<file path="config.mk">
export PLATFORM = ihp-sg13g2
export DESIGN_NAME = jk_bank_arbiter
export DESIGN_NICKNAME = d
export VERILOG_FILES = /design/src/rtl/jk_bank_arbiter.sv
export SDC_FILE = /design/constraint.sdc
export NUM_CORES = 1
export LEC_CHECK = 0
export ABC_CLOCK_PERIOD_IN_PS = 1230
export BUFFER_PORTS_ARGS = -buffer_cell sg13g2_buf_2
export CAP_MARGIN = 20
export CORE_MARGIN = 20
export CORE_UTILIZATION = 47
export DETAILED_ROUTE_END_ITERATION = 6
export PLACE_DENSITY = 0.93
export SYNTH_ARGS = -nofsm -noshare
export SYNTH_HDL_FRONTEND = slang
export SYNTH_SLANG_ARGS = --single-unit
</file>
<file path="constraint.sdc">
create_clock -name clk -period 1.23 [get_ports clk]
set_input_delay 0.1845 -clock clk [delete_from_list [all_inputs] [get_ports clk]]
set_output_delay 0.1845 -clock clk [all_outputs]
set_load 0.005 [all_outputs]
</file>
<file path="src/rtl/jk_bank_arbiter.sv">
// Round-robin req/ack arbiter sequencing one requester's J/K command onto a shared JK bank.
// Build option: define JK_ARB_FIXED_PRI_EN to pin the pointer at 0 (lowest index always wins).
module jk_bank_arbiter #(
  parameter int NREQ  = 4,
  parameter int WIDTH = 8
) (
  input  logic                     clk,
  input  logic                     reset_n,
  input  logic [NREQ-1:0]          req,
  input  logic [NREQ*WIDTH-1:0]    cmd_j,
  input  logic [NREQ*WIDTH-1:0]    cmd_k,
  output logic [NREQ-1:0]          grant,
  output logic                     ack,
  output logic                     busy,
  output logic [WIDTH-1:0]         q
);

  localparam int IW = $clog2(NREQ);

  typedef enum logic [1:0] {
    st_idle  = 2'd0,
    st_apply = 2'd1,
    st_wait  = 2'd2
  } state_t;

  state_t           state_r, state_s;
  logic [IW-1:0]    ptr_r, ptr_s, win_r, win_s, pick_s, next_ptr_s;
  logic [NREQ-1:0]  grant_r, grant_s;
  logic             ack_r, ack_s, busy_r;
  logic [WIDTH-1:0] q_r, q_s, j_sel_s, k_sel_s;

  function automatic logic [IW-1:0] wrap_add(input logic [IW-1:0] base, input int off);
    int s;
    s = (int'(base) + off) % NREQ;
    return s[IW-1:0];
  endfunction

  // JK characteristic per bit: 00 hold, 01 clear, 10 set, 11 toggle
  function automatic logic [WIDTH-1:0] jk_update(input logic [WIDTH-1:0] cur,
                                                 input logic [WIDTH-1:0] j,
                                                 input logic [WIDTH-1:0] k);
    return (j & ~cur) | (~k & cur);
  endfunction

  // Winner search: lowest offset from the pointer wins, so scan from the far end down
  always_comb begin
    pick_s = ptr_r;
    for (int off = NREQ - 1; off >= 0; off--) begin
      pick_s = req[wrap_add(ptr_r, off)] ? wrap_add(ptr_r, off) : pick_s;
    end
  end

  // Select the granted requester's J/K slice
  always_comb begin
    j_sel_s = {WIDTH{1'b0}};
    k_sel_s = {WIDTH{1'b0}};
    for (int i = 0; i < NREQ; i++) begin
      j_sel_s = j_sel_s | (cmd_j[i*WIDTH +: WIDTH] & {WIDTH{win_r == IW'(i)}});
      k_sel_s = k_sel_s | (cmd_k[i*WIDTH +: WIDTH] & {WIDTH{win_r == IW'(i)}});
    end
  end

  // Pointer after a transaction closes
  always_comb begin
`ifdef JK_ARB_FIXED_PRI_EN
    next_ptr_s = {IW{1'b0}};
`else
    next_ptr_s = wrap_add(win_r, 1);
`endif
  end

  // Next-state and next-output logic
  always_comb begin
    state_s = state_r;
    ptr_s   = ptr_r;
    win_s   = win_r;
    grant_s = grant_r;
    ack_s   = ack_r;
    q_s     = q_r;
    case (state_r)
      st_idle: begin
        if (|req) begin
          win_s   = pick_s;
          grant_s = {{(NREQ-1){1'b0}}, 1'b1} << pick_s;
          state_s = st_apply;
        end else begin
          state_s = st_idle;
        end
      end
      st_apply: begin
        if (req[win_r]) begin
          q_s     = jk_update(q_r, j_sel_s, k_sel_s);
          ack_s   = 1'b1;
          state_s = st_wait;
        end else begin
          grant_s = {NREQ{1'b0}};
          ptr_s   = next_ptr_s;
          state_s = st_idle;
        end
      end
      st_wait: begin
        if (!req[win_r]) begin
          ack_s   = 1'b0;
          grant_s = {NREQ{1'b0}};
          ptr_s   = next_ptr_s;
          state_s = st_idle;
        end else begin
          state_s = st_wait;
        end
      end
      default: begin
        state_s = st_idle;
        grant_s = {NREQ{1'b0}};
        ack_s   = 1'b0;
      end
    endcase
  end

  // State and output registers, updated on the falling edge
  always_ff @(negedge clk or negedge reset_n) begin
    if (!reset_n) begin
      state_r <= st_idle;
      ptr_r   <= {IW{1'b0}};
      win_r   <= {IW{1'b0}};
      grant_r <= {NREQ{1'b0}};
      ack_r   <= 1'b0;
      busy_r  <= 1'b0;
      q_r     <= {WIDTH{1'b0}};
    end else begin
      state_r <= state_s;
      ptr_r   <= ptr_s;
      win_r   <= win_s;
      grant_r <= grant_s;
      ack_r   <= ack_s;
      busy_r  <= (state_s != st_idle);
      q_r     <= q_s;
    end
  end

  assign grant = grant_r;
  assign ack   = ack_r;
  assign busy  = busy_r;
  assign q     = q_r;

endmodule

</file>
; Word level (Yosys, flattened, before mapping)
; Cells that the tools add are included.
[word_totals]
wordCells = 80
reg_bits = 20
output_inout_bits = 14
in_bits = 70
[op_classes]
order_cmp = 5
eq_ne = 9
n_addsub = 4
mux = 23
reduce_logical = 10
bitwise = 21
shifts = 1
[op_table]
columns = op, n
row1 = AND 8 bit, 10
row2 = bitwise OR 8 bit, 7
row3 = NOT 8 bit, 2
row4 = "less-than comparator 2 x 3 -> 1 bit, second input constant", 5
row5 = binary-select mux 1 bit (select 2 bit), 5
row6 = two-way mux 2 bit, 5
row7 = two-way mux 1 bit, 8
row8 = two-way mux 4 bit, 2
row9 = "!= test 2 bit, second input constant", 4
row10 = case mux 4 bit (2 select lines), 1
row11 = AND reduction 2 bit, 4
row12 = "== test 2 bit, second input constant", 3
row13 = "adder 2 x 1 -> 2 bit, second input constant", 2
row14 = "adder 2 bit, second input constant", 2
row15 = "== test 2 x 1 -> 1 bit, second input constant", 2
row16 = zero test 2 bit, 2
row17 = case mux 2 bit (2 select lines), 1
row18 = OR reduction 4 bit, 1
row19 = "<< shifter 1 x 2 -> 4 bit, first input constant", 1
row20 = case mux 1 bit (3 select lines), 1
row21 = AND reduction 3 bit, 1
row22 = NOT 1 bit, 2
row23 = nonzero test 2 bit, 1
row24 = OR reduction 2 bit, 1

; Depth between registers and ports, before layout
; Gate-level depths: netlist of the first run.
[depth]
depth_word = 10
depth_mapped = 7
depth_no_buf = 4

==> flow_summary.toml, run 1 <==
[status]
outcome = "finished, violations left"
violations = "setup timing"

[critical_path]
crit_path_max_fanout = 8
slowest_stage = "mux4_1"
crit_type = "in -> reg"
cp_top_family = "simple AND/OR/NAND/NOR gates"
critPathLaunchType = "input port"
arrival_ns = 0.90
critPathCaptureType = "flop"
worstPathRequired_ns = 0.69
max_stage_delay_ns = 0.23
crit_chain = "buf_16, mux4_1, and2_2, buf_8, nand3_1, nor2b_1"
crit_buf_inv = 2
rrSetupSlack_ns = 0.11

[finish]
finalNonFillerCells = 265
area_delta_synth_final_pct = 56.9
finalNetCount = 337
utilization_pct = 79.5
layout_commonest_cell = "buf_2"
drive_gt1_share_pct = 43.8
mostFrequentLayoutCells = "buf_2, buf_1, inv_1, mux4_1, nor2b_1"
n_antenna_cell = 0
num-fill-cells = 192

[pwr]
power_density_nw_per_um2 = 980
p_total_mw = 3.87
power.leakage_nw = 103
peakVddDrop_mv = 10.5

[drt]
wl_per_cell_um = 29.4
wl_metal2_um = 4120
wl_metal4_um = 564
drt_iter0_markers = 101
post-route-drc-count = 0
drt_wl_total_um = 7780
firstDrtPassIters = 4
ant_nets = 0
vias = 1506
top_layer = "Metal4"
via_per_inst = 5.68
routed-wl-metal3_um = 3100

[timing]
slew_headroom_pct = 87.2
finClkSkew_ns = 0.0149
grt_setup_unrepaired = "yes"
final-hold-violation-count = 0
holdWs_ns = 0.344
drv_slew = 0
worst_slack_ns = -0.208
drv_fanout = 0
final.setup.tns_ns = -3.53
finalSetupViolCount = 33
tightest_slew_ns = 0.320

[yosys]
synth-simple-area-share_pct = 17.1
synthesis.instances = 123
synth_compound_area_share_pct = 10.9
synth_area_per_cell_um2 = 20.4
synth-xor-area-share_pct = 1.15
yosysUniqueCellTypes = 23
seq_area_frac_synth_pct = 39.0
ys_ff_latch = 20
ys_warn_count = 1
ys.flop_type = "dfrbpq_1"
muxShareOfSynthArea_pct = 25.8
synth_comb_area_leader = "multiplexers"
syn_nets = 193
netlist_area_um2 = 2510

[placed_design]
dp_hpwl_um = 5620
portBuffers = 83
dp.cells = 224
place.gp.congestion = 0.579

[worst_hold_path]
hold_class = "reg -> reg"

[die]
die_area_um2 = 12800
std_cell_rows = 18
coreArea_um2 = 4960
io_pins = 84
dieHeight_um = 113
dieWidth_um = 113
start_util_pct = 50.7
nWellTaps = 0

[cts]
clockBufferDepth = 2
cts_buffers = 5
htree_levels = 2
cts_sinks = 20
cts_tree = "built"
insertion_delay_ns = 0.20
clk_pin_slew_ns = 0.03
root_buffer = "buf_4"

[global_route]
grt_max_degree = 9
grt_antenna_before_repair = 0
track_usage_pct = 7.89
grt_pass1_wl_um = 10700
grt_overflow = 0
grt_pass1_vias = 1508

[flow_run]
cap_violations = 0
-- flip-flops by register name (all words and copies together) (netlist names) --
signal,count
ack,1
busy,1
grant,4
ptr_r,2
q,8
state_r,2
win_r,2
-- where the power goes --
part,internal [mW],switching (mW)
logic,1.19,0.736
registers,1.34,0.162
clock network,0.201,0.249
total,2.72,1.15
-- layout make-up --
| type | count | area [µm²] | area share, % |
|---|---|---|---|
| clock buffers | 5 | 72.6 | 1.84 |
| clock inverters | 20 | 109 | 2.76 |
| inverters | 3 | 18.1 | 0.460 |
| multi-input cells | 93 | 1420 | 36.0 |
| flip-flops and latches | 20 | 994 | 25.2 |
| repair buffers | 124 | 1330 | 33.7 |
-- synth_stat cells, drive strengths merged, types with 4 or more instances --
cell type	number	area share, %
dfrbpq	20	39
nor2b	16	5.8
buf	6	5.3
a21oi	12	4.3
nor2	4	1.2
inv	4	0.87
nand2b	9	3.2
a21o	7	3.5
o21ai	4	1.4
mux4	17	26
nand3	10	3.6
-- metal layers --
| layer | vias up | track usage (%) |
|---|---|---|
| Metal1 | 782 | - |
| Metal5 | - | 0 |
| Metal4 | 0 | 0.802 |
| Metal2 | 659 | 20.6 |
| Metal3 | 65 | 11.4 |
-- stage by stage --
stage	setup slack (ns)	area, µm²
6_report	-0.208	3950
5_1_grt	-0.224	3950
4_1_cts	-0.142	3900
3_5_place_dp	-0.424	3380
3_3_place_gp	-0.371	3380
2_1_floorplan	-0.289	2550
-- what timing repair did --
action | CTS | global route
pin swaps | 12 | 2
gates resized for setup | 31 | 5
setup endpoints to repair | 33 | 34
cloned | 0 | 0
hold buffers | 0 | 0
setup buffers | 13 | 5
-- path summary, 6_finish.rpt --
| path | cells past startpoint | end | start |
|---|---|---|---|
| min in group asynchronous | 1 | ptr_r[1]$_DFFE_NN0P_ | reset_n |
| max in group asynchronous | 2 | grant[1]$_DFFE_NN0P_ | reset_n |
| worst min register to register | 1 | ack$_DFFE_NN0P_ | state_r[1]$_DFF_NN0_ |
| worst max register to register | 4 | q[5]$_DFFE_NN0P_ | win_r[0]$_DFFE_NN0P_ |
| worst min-delay path | 1 | ack$_DFFE_NN0P_ | state_r[1]$_DFF_NN0_ |
| worst max-delay path | 6 | q[1]$_DFFE_NN0P_ | req[2] |
-- cell families after synthesis --
kind of cell    Yosys count
compound gates           26
xor+xnor                  2
buf+inv                  10
flops                    20
mux                      17
simple gates             48
No activity file was read; power rests on OpenSTA's default activity.
==> run 2, diff against run 1 <==
--- a/config.mk
+++ b/config.mk
@@ -8,10 +8,12 @@
 export ABC_CLOCK_PERIOD_IN_PS = 1230
 export BUFFER_PORTS_ARGS = -buffer_cell sg13g2_buf_2
 export CAP_MARGIN = 20
+export CELL_PAD_IN_SITES_DETAIL_PLACEMENT = 1
+export CELL_PAD_IN_SITES_GLOBAL_PLACEMENT = 2
 export CORE_MARGIN = 20
-export CORE_UTILIZATION = 47
+export CORE_UTILIZATION = 29
 export DETAILED_ROUTE_END_ITERATION = 6
-export PLACE_DENSITY = 0.93
+export PLACE_DENSITY = 0.8
 export SYNTH_ARGS = -nofsm -noshare
 export SYNTH_HDL_FRONTEND = slang
 export SYNTH_SLANG_ARGS = --single-unit
==> flow_summary.toml, run 2 (synthesis gave the netlist of run 1 again) <==
[cts]
insertion_delay_ns = 0.20
cts_tree = "built"
cts_buffers = 5
clk_pin_slew_ns = 0.03
cts_sinks = 20
cts_hold_buffers = 0
root_buffer = "buf_4"
clockBufferDepth = 2
htree_levels = 2

[timing]
slew_headroom_pct = 87.4
finClkSkew_ns = 0.0119
drv_fanout = 0
finalSetupViolCount = 31
holdWs_ns = 0.335
final.setup.tns_ns = -2.33
grt_setup_unrepaired = "yes"
worst_slack_ns = -0.146
final-hold-violation-count = 0
tightest_slew_ns = 0.315
drv_slew = 0

[global_route]
use_metal2_pct = 19.2
grt_util_metal4_pct = 0.160
grt.metal3_usage_pct = 7.68
grt_pass1_wl_um = 12100
grt_busiest_layer = "Metal2"
grt_max_degree = 8
grt_overflow = 0
grt_antenna_before_repair = 0
track_usage_pct = 6.38
grt_pass1_vias = 1591

[drt]
firstDrtPassIters = 4
wl_per_cell_um = 31.9
drt_iter0_markers = 93
via_per_inst = 5.65
post-route-drc-count = 0
vias = 1526
wl_metal4_um = 130
routed-wl-metal3_um = 2760
wl_metal2_um = 5730
ant_nets = 0
drt_wl_total_um = 8620

[pwr]
p_int_mw = 2.81
combinationalPowerShare_pct = 50.6
power_density_nw_per_um2 = 990
p_switching_mw = 1.17
peakVddDrop_mv = 7.61
p_sw_share_pct = 29.4
seqPwrFrac_pct = 38.1
clkPwrFrac_pct = 11.3
power.leakage_nw = 257

[die]
nWellTaps = 0
coreArea_um2 = 8050
start_util_pct = 31.2
dieWidth_um = 133
dieHeight_um = 133
die_area_um2 = 17700
io_pins = 84
std_cell_rows = 23

[finish]
finalNonFillerCells = 270
largest_register_ffs = 8
n_antenna_cell = 0
finalNetCount = 342
layout_commonest_cell = "buf_2"
area_delta_synth_final_pct = 60.1
mostFrequentLayoutCells = "buf_2, buf_1, inv_1, mux4_1"
drive_gt1_share_pct = 45.2

[critical_path]
r2r-start = "win_r[0]$_DFFE_NN0P_"
rr_worst_depth = 4
worstReg2RegEnd = "q[7]$_DFFE_NN0P_"
crit_type = "in -> reg"
critPathLaunchType = "input port"
max_stage_delay_ns = 0.18
worstPathRequired_ns = 0.69
slowest_stage = "mux4_1"
crit_path_max_fanout = 7
crit_chain = "buf_16, mux4_1, and2_2, buf_2, nand3_1, nor2b_2"
critPathCaptureType = "flop"
arrival_ns = 0.84
rrSetupSlack_ns = 0.09

[flow_run]
cap_violations = 0

[worst_hold_path]
min_path_cells = 1
hp-start = "state_r[1]$_DFF_NN0_"
hold_class = "reg -> reg"
min_to = "ack$_DFFE_NN0P_"

[placed_design]
place.gp.congestion = 0.513
portBuffers = 83
dp.cells = 222
dp_hpwl_um = 6760

[status]
violations = "setup timing"
outcome = "finished, violations left"
## run 2: changes by cell type in the layout (fill, tap and decap cells not counted), moves of 2 or more
cell / before / now
dfrbpq_1: 12 / 9
nor2b_2: 2 / 4
nor2b_1: 14 / 12
dfrbpq_2: 8 / 11
buf_1: 30 / 34
## run 2: how the worst max path moves through the flow
stage	from	to	slack, ns	cells past startpoint
CTS	req[2]	q[6]$_DFFE_NN0P_	-0.16	6
floorplan	req[2]	q[0]$_DFFE_NN0P_	-0.29	6
detailed placement	req[2]	ptr_r[0]$_DFFE_NN0P_	-0.45	6
finish	req[2]	q[5]$_DFFE_NN0P_	-0.15	6
global placement	req[0]	grant[3]$_DFFE_NN0P_	-0.40	5
global route	req[2]	q[7]$_DFFE_NN0P_	-0.18	6
## run 2: metal layers
metal,share of wire [%],vias up
Metal1,-,790
Metal2,66,720
Metal3,32,16
Metal4,1.5,0
Metal5,0,-
## run 2: metrics by stage
| step | instance area [µm²] | util, % | worst slack, ns | power [mW] |
|---|---|---|---|---|
| 3_5_place_dp | 3320 | 41.2 | -0.455 | 3.17 |
| 2_1_floorplan | 2550 | - | -0.289 | 2.75 |
| 4_1_cts | 3910 | 48.5 | -0.160 | 3.91 |
| 3_3_place_gp | 3320 | 41.2 | -0.396 | 3.10 |
| 6_report | 4030 | 50.0 | -0.146 | 3.99 |
| 5_1_grt | 4030 | 50.0 | -0.177 | 4.21 |
## run 2: repair_timing
item	in CTS	in global routing
pin swaps	16	5
gates resized for setup	37	7
setup buffers	16	8
setup endpoints to repair	34	34
## run 2: power groups by stage
| stage | Clock, mW | Sequential, mW | Combinational (mW) |
|---|---|---|---|
| 6_report | 0.451 | 1.52 | 2.02 |
| 5_1_grt | 0.512 | 1.55 | 2.15 |
| 4_1_cts | 0.444 | 1.52 | 1.95 |
| 3_5_place_dp | 0.0727 | 1.50 | 1.60 |
| 3_3_place_gp | 0.0727 | 1.49 | 1.54 |
| 2_1_floorplan | 0.0727 | 1.44 | 1.23 |
## run 2: layout make-up
cell class,instances,area (µm²)
clock inverters,20,109
multi-input cells,93,1430
inverters,3,18.1
repair buffers,129,1400
clock buffers,5,72.6
fillers,561,4030
flip-flops and latches,20,1000
## run 2: worst max-delay path, delay by kind of cell
family / cells / cell delay (ns)
simple gates: 3 / 0.32
mux: 1 / 0.18
buf+inv: 2 / 0.14
==> run 3, diff against run 2 <==
==> constraint.sdc (replaced) <==
create_clock -name clk -period 1.23 [get_ports clk]
set_input_delay 0.3075 -clock clk [delete_from_list [all_inputs] [get_ports clk]]
set_output_delay 0.3075 -clock clk [all_outputs]
set_load 0.005 [all_outputs]
==> flow_summary.toml, run 3 (synthesis gave the netlist of run 1 again) <==
[global_route]
grt.metal3_usage_pct = 7.94
grt_pass1_wl_um = 12200
grt_pass1_vias = 1582
grt_util_metal4_pct = 0.160
use_metal2_pct = 19.0
grt_antenna_before_repair = 0
grt_max_degree = 9
track_usage_pct = 6.41
grt_overflow = 0
grt_busiest_layer = "Metal2"

[finish]
utilization_pct = 50.5
final_area_um2 = 4060
num-fill-cells = 548
drive_gt1_share_pct = 47.1
multi_input_area_um2 = 1440
mostFrequentLayoutCells = "buf_2, buf_1, inv_1, mux4_1, buf_8"
area_delta_synth_final_pct = 61.6
regArea_um2 = 996
n_antenna_cell = 0
finalNonFillerCells = 263
layout_commonest_cell = "buf_2"
finalNetCount = 335
largest_register_ffs = 8

[pwr]
p_int_mw = 2.81
power_density_nw_per_um2 = 981
power.leakage_nw = 258
seqPwrFrac_pct = 38.2
p_switching_mw = 1.17
p_sw_share_pct = 29.5
clkPwrFrac_pct = 11.1
p_total_mw = 3.99
peakVddDrop_mv = 6.47
combinationalPowerShare_pct = 50.7

[drt]
vias = 1524
drt_wl_total_um = 8540
drt_iter0_markers = 101
ant_nets = 0
firstDrtPassIters = 4
via_per_inst = 5.79
wl_per_cell_um = 32.5
post-route-drc-count = 0

[critical_path]
critPathCaptureType = "flop"
slowest_stage = "mux4_1"
critPathLaunchType = "input port"
crit_path_max_fanout = 7
crit_type = "in -> reg"
arrival_ns = 0.94
max_stage_delay_ns = 0.21
rr_worst_depth = 4
worstPathRequired_ns = 0.68
crit_chain = "buf_16, mux4_1, and2_2, buf_8, nand3_1, nor2b_1"

[cts]
htree_levels = 2
cts_sinks = 20
clk_pin_slew_ns = 0.03
clockBufferDepth = 2
cts_hold_buffers = 0
cts_buffers = 5
root_buffer = "buf_4"
insertion_delay_ns = 0.21
cts_tree = "built"

[die]
io_pins = 84
nWellTaps = 0
coreArea_um2 = 8050
std_cell_rows = 23
start_util_pct = 31.2
dieWidth_um = 133
dieHeight_um = 133
die_area_um2 = 17700

[timing]
slew_headroom_pct = 87.0
final-hold-violation-count = 0
drv_fanout = 0
drv_slew = 0
finalSetupViolCount = 34
tightest_slew_ns = 0.326
grt_setup_unrepaired = "yes"
finClkSkew_ns = 0.0273
worst_slack_ns = -0.259

[placed_design]
dp_hpwl_um = 6650
dp.cells = 222
place.gp.congestion = 0.514
portBuffers = 83
place_area_um2 = 3370

[worst_hold_path]
min_path_cells = 1
hold_class = "reg -> reg"

[flow_run]
cap_violations = 0

[status]
outcome = "finished, violations left"
violations = "setup timing"
[run 3: changes by cell type in the layout (fill, tap and decap cells not counted), sizes merged]
| cell | change |
|---|---|
| buf | -7 |
[run 3: per-layer routing]
metal | routed length [µm] | part of all wire, %
Metal2 | 5570 | 65
Metal3 | 2760 | 32
Metal4 | 206 | 2.4
Metal5 | 0 | 0
[run 3: layout make-up]
type | count | share of cell area, %
Multi-Input combinational cell | 93 | 35.3
Timing Repair Buffer | 122 | 35.3
Sequential cell | 20 | 24.5
Clock inverter | 20 | 2.68
Clock buffer | 5 | 1.79
Inverter | 3 | 0.446
[run 3: power by group through the flow]
| stage | Clock (mW) | Combinational [mW] | Sequential [mW] |
|---|---|---|---|
| after floorplan | 0.0727 | 1.23 | 1.44 |
| after global placement | 0.0727 | 1.56 | 1.49 |
| after detailed placement | 0.0727 | 1.61 | 1.49 |
| after CTS | 0.443 | 1.94 | 1.52 |
| after global routing | 0.496 | 2.16 | 1.55 |
| final | 0.443 | 2.02 | 1.52 |
[run 3: worst paths after layout]
path,startpoint,to,slack [ns]
max reg2reg,win_r[0]$_DFFE_NN0P_,q[7]$_DFFE_NN0P_,0.08
min reg2reg,state_r[1]$_DFF_NN0_,ack$_DFFE_NN0P_,0.33
max in group asynchronous,reset_n,q[7]$_DFFE_NN0P_,0.18
min,state_r[1]$_DFF_NN0_,ack$_DFFE_NN0P_,0.33
max,req[2],q[7]$_DFFE_NN0P_,-0.26
min in group asynchronous,reset_n,ptr_r[0]$_DFFE_NN0P_,1.00
[run 3: repair_timing]
item	in CTS	in global routing
setup buffers	12	5
resized for setup	39	7
pin swaps	16	7
endpoints found under the setup margin	34	34
[run 3: through the flow]
stage               TNS, ns  hold slack (ns)  setup slack [ns]
floorplan             -6.10            0.279            -0.412
global placement      -9.45            0.282            -0.515
detailed placement   -10.08            0.291            -0.554
CTS                   -6.44            0.319            -0.266
global route          -7.24            0.355            -0.300
finish                -6.22            0.326            -0.259
[run 3: critical path: cells and delay by family]
family	cells	cell delay [ns]
buf+inv	2	0.15
mux	1	0.21
simple gates	3	0.27
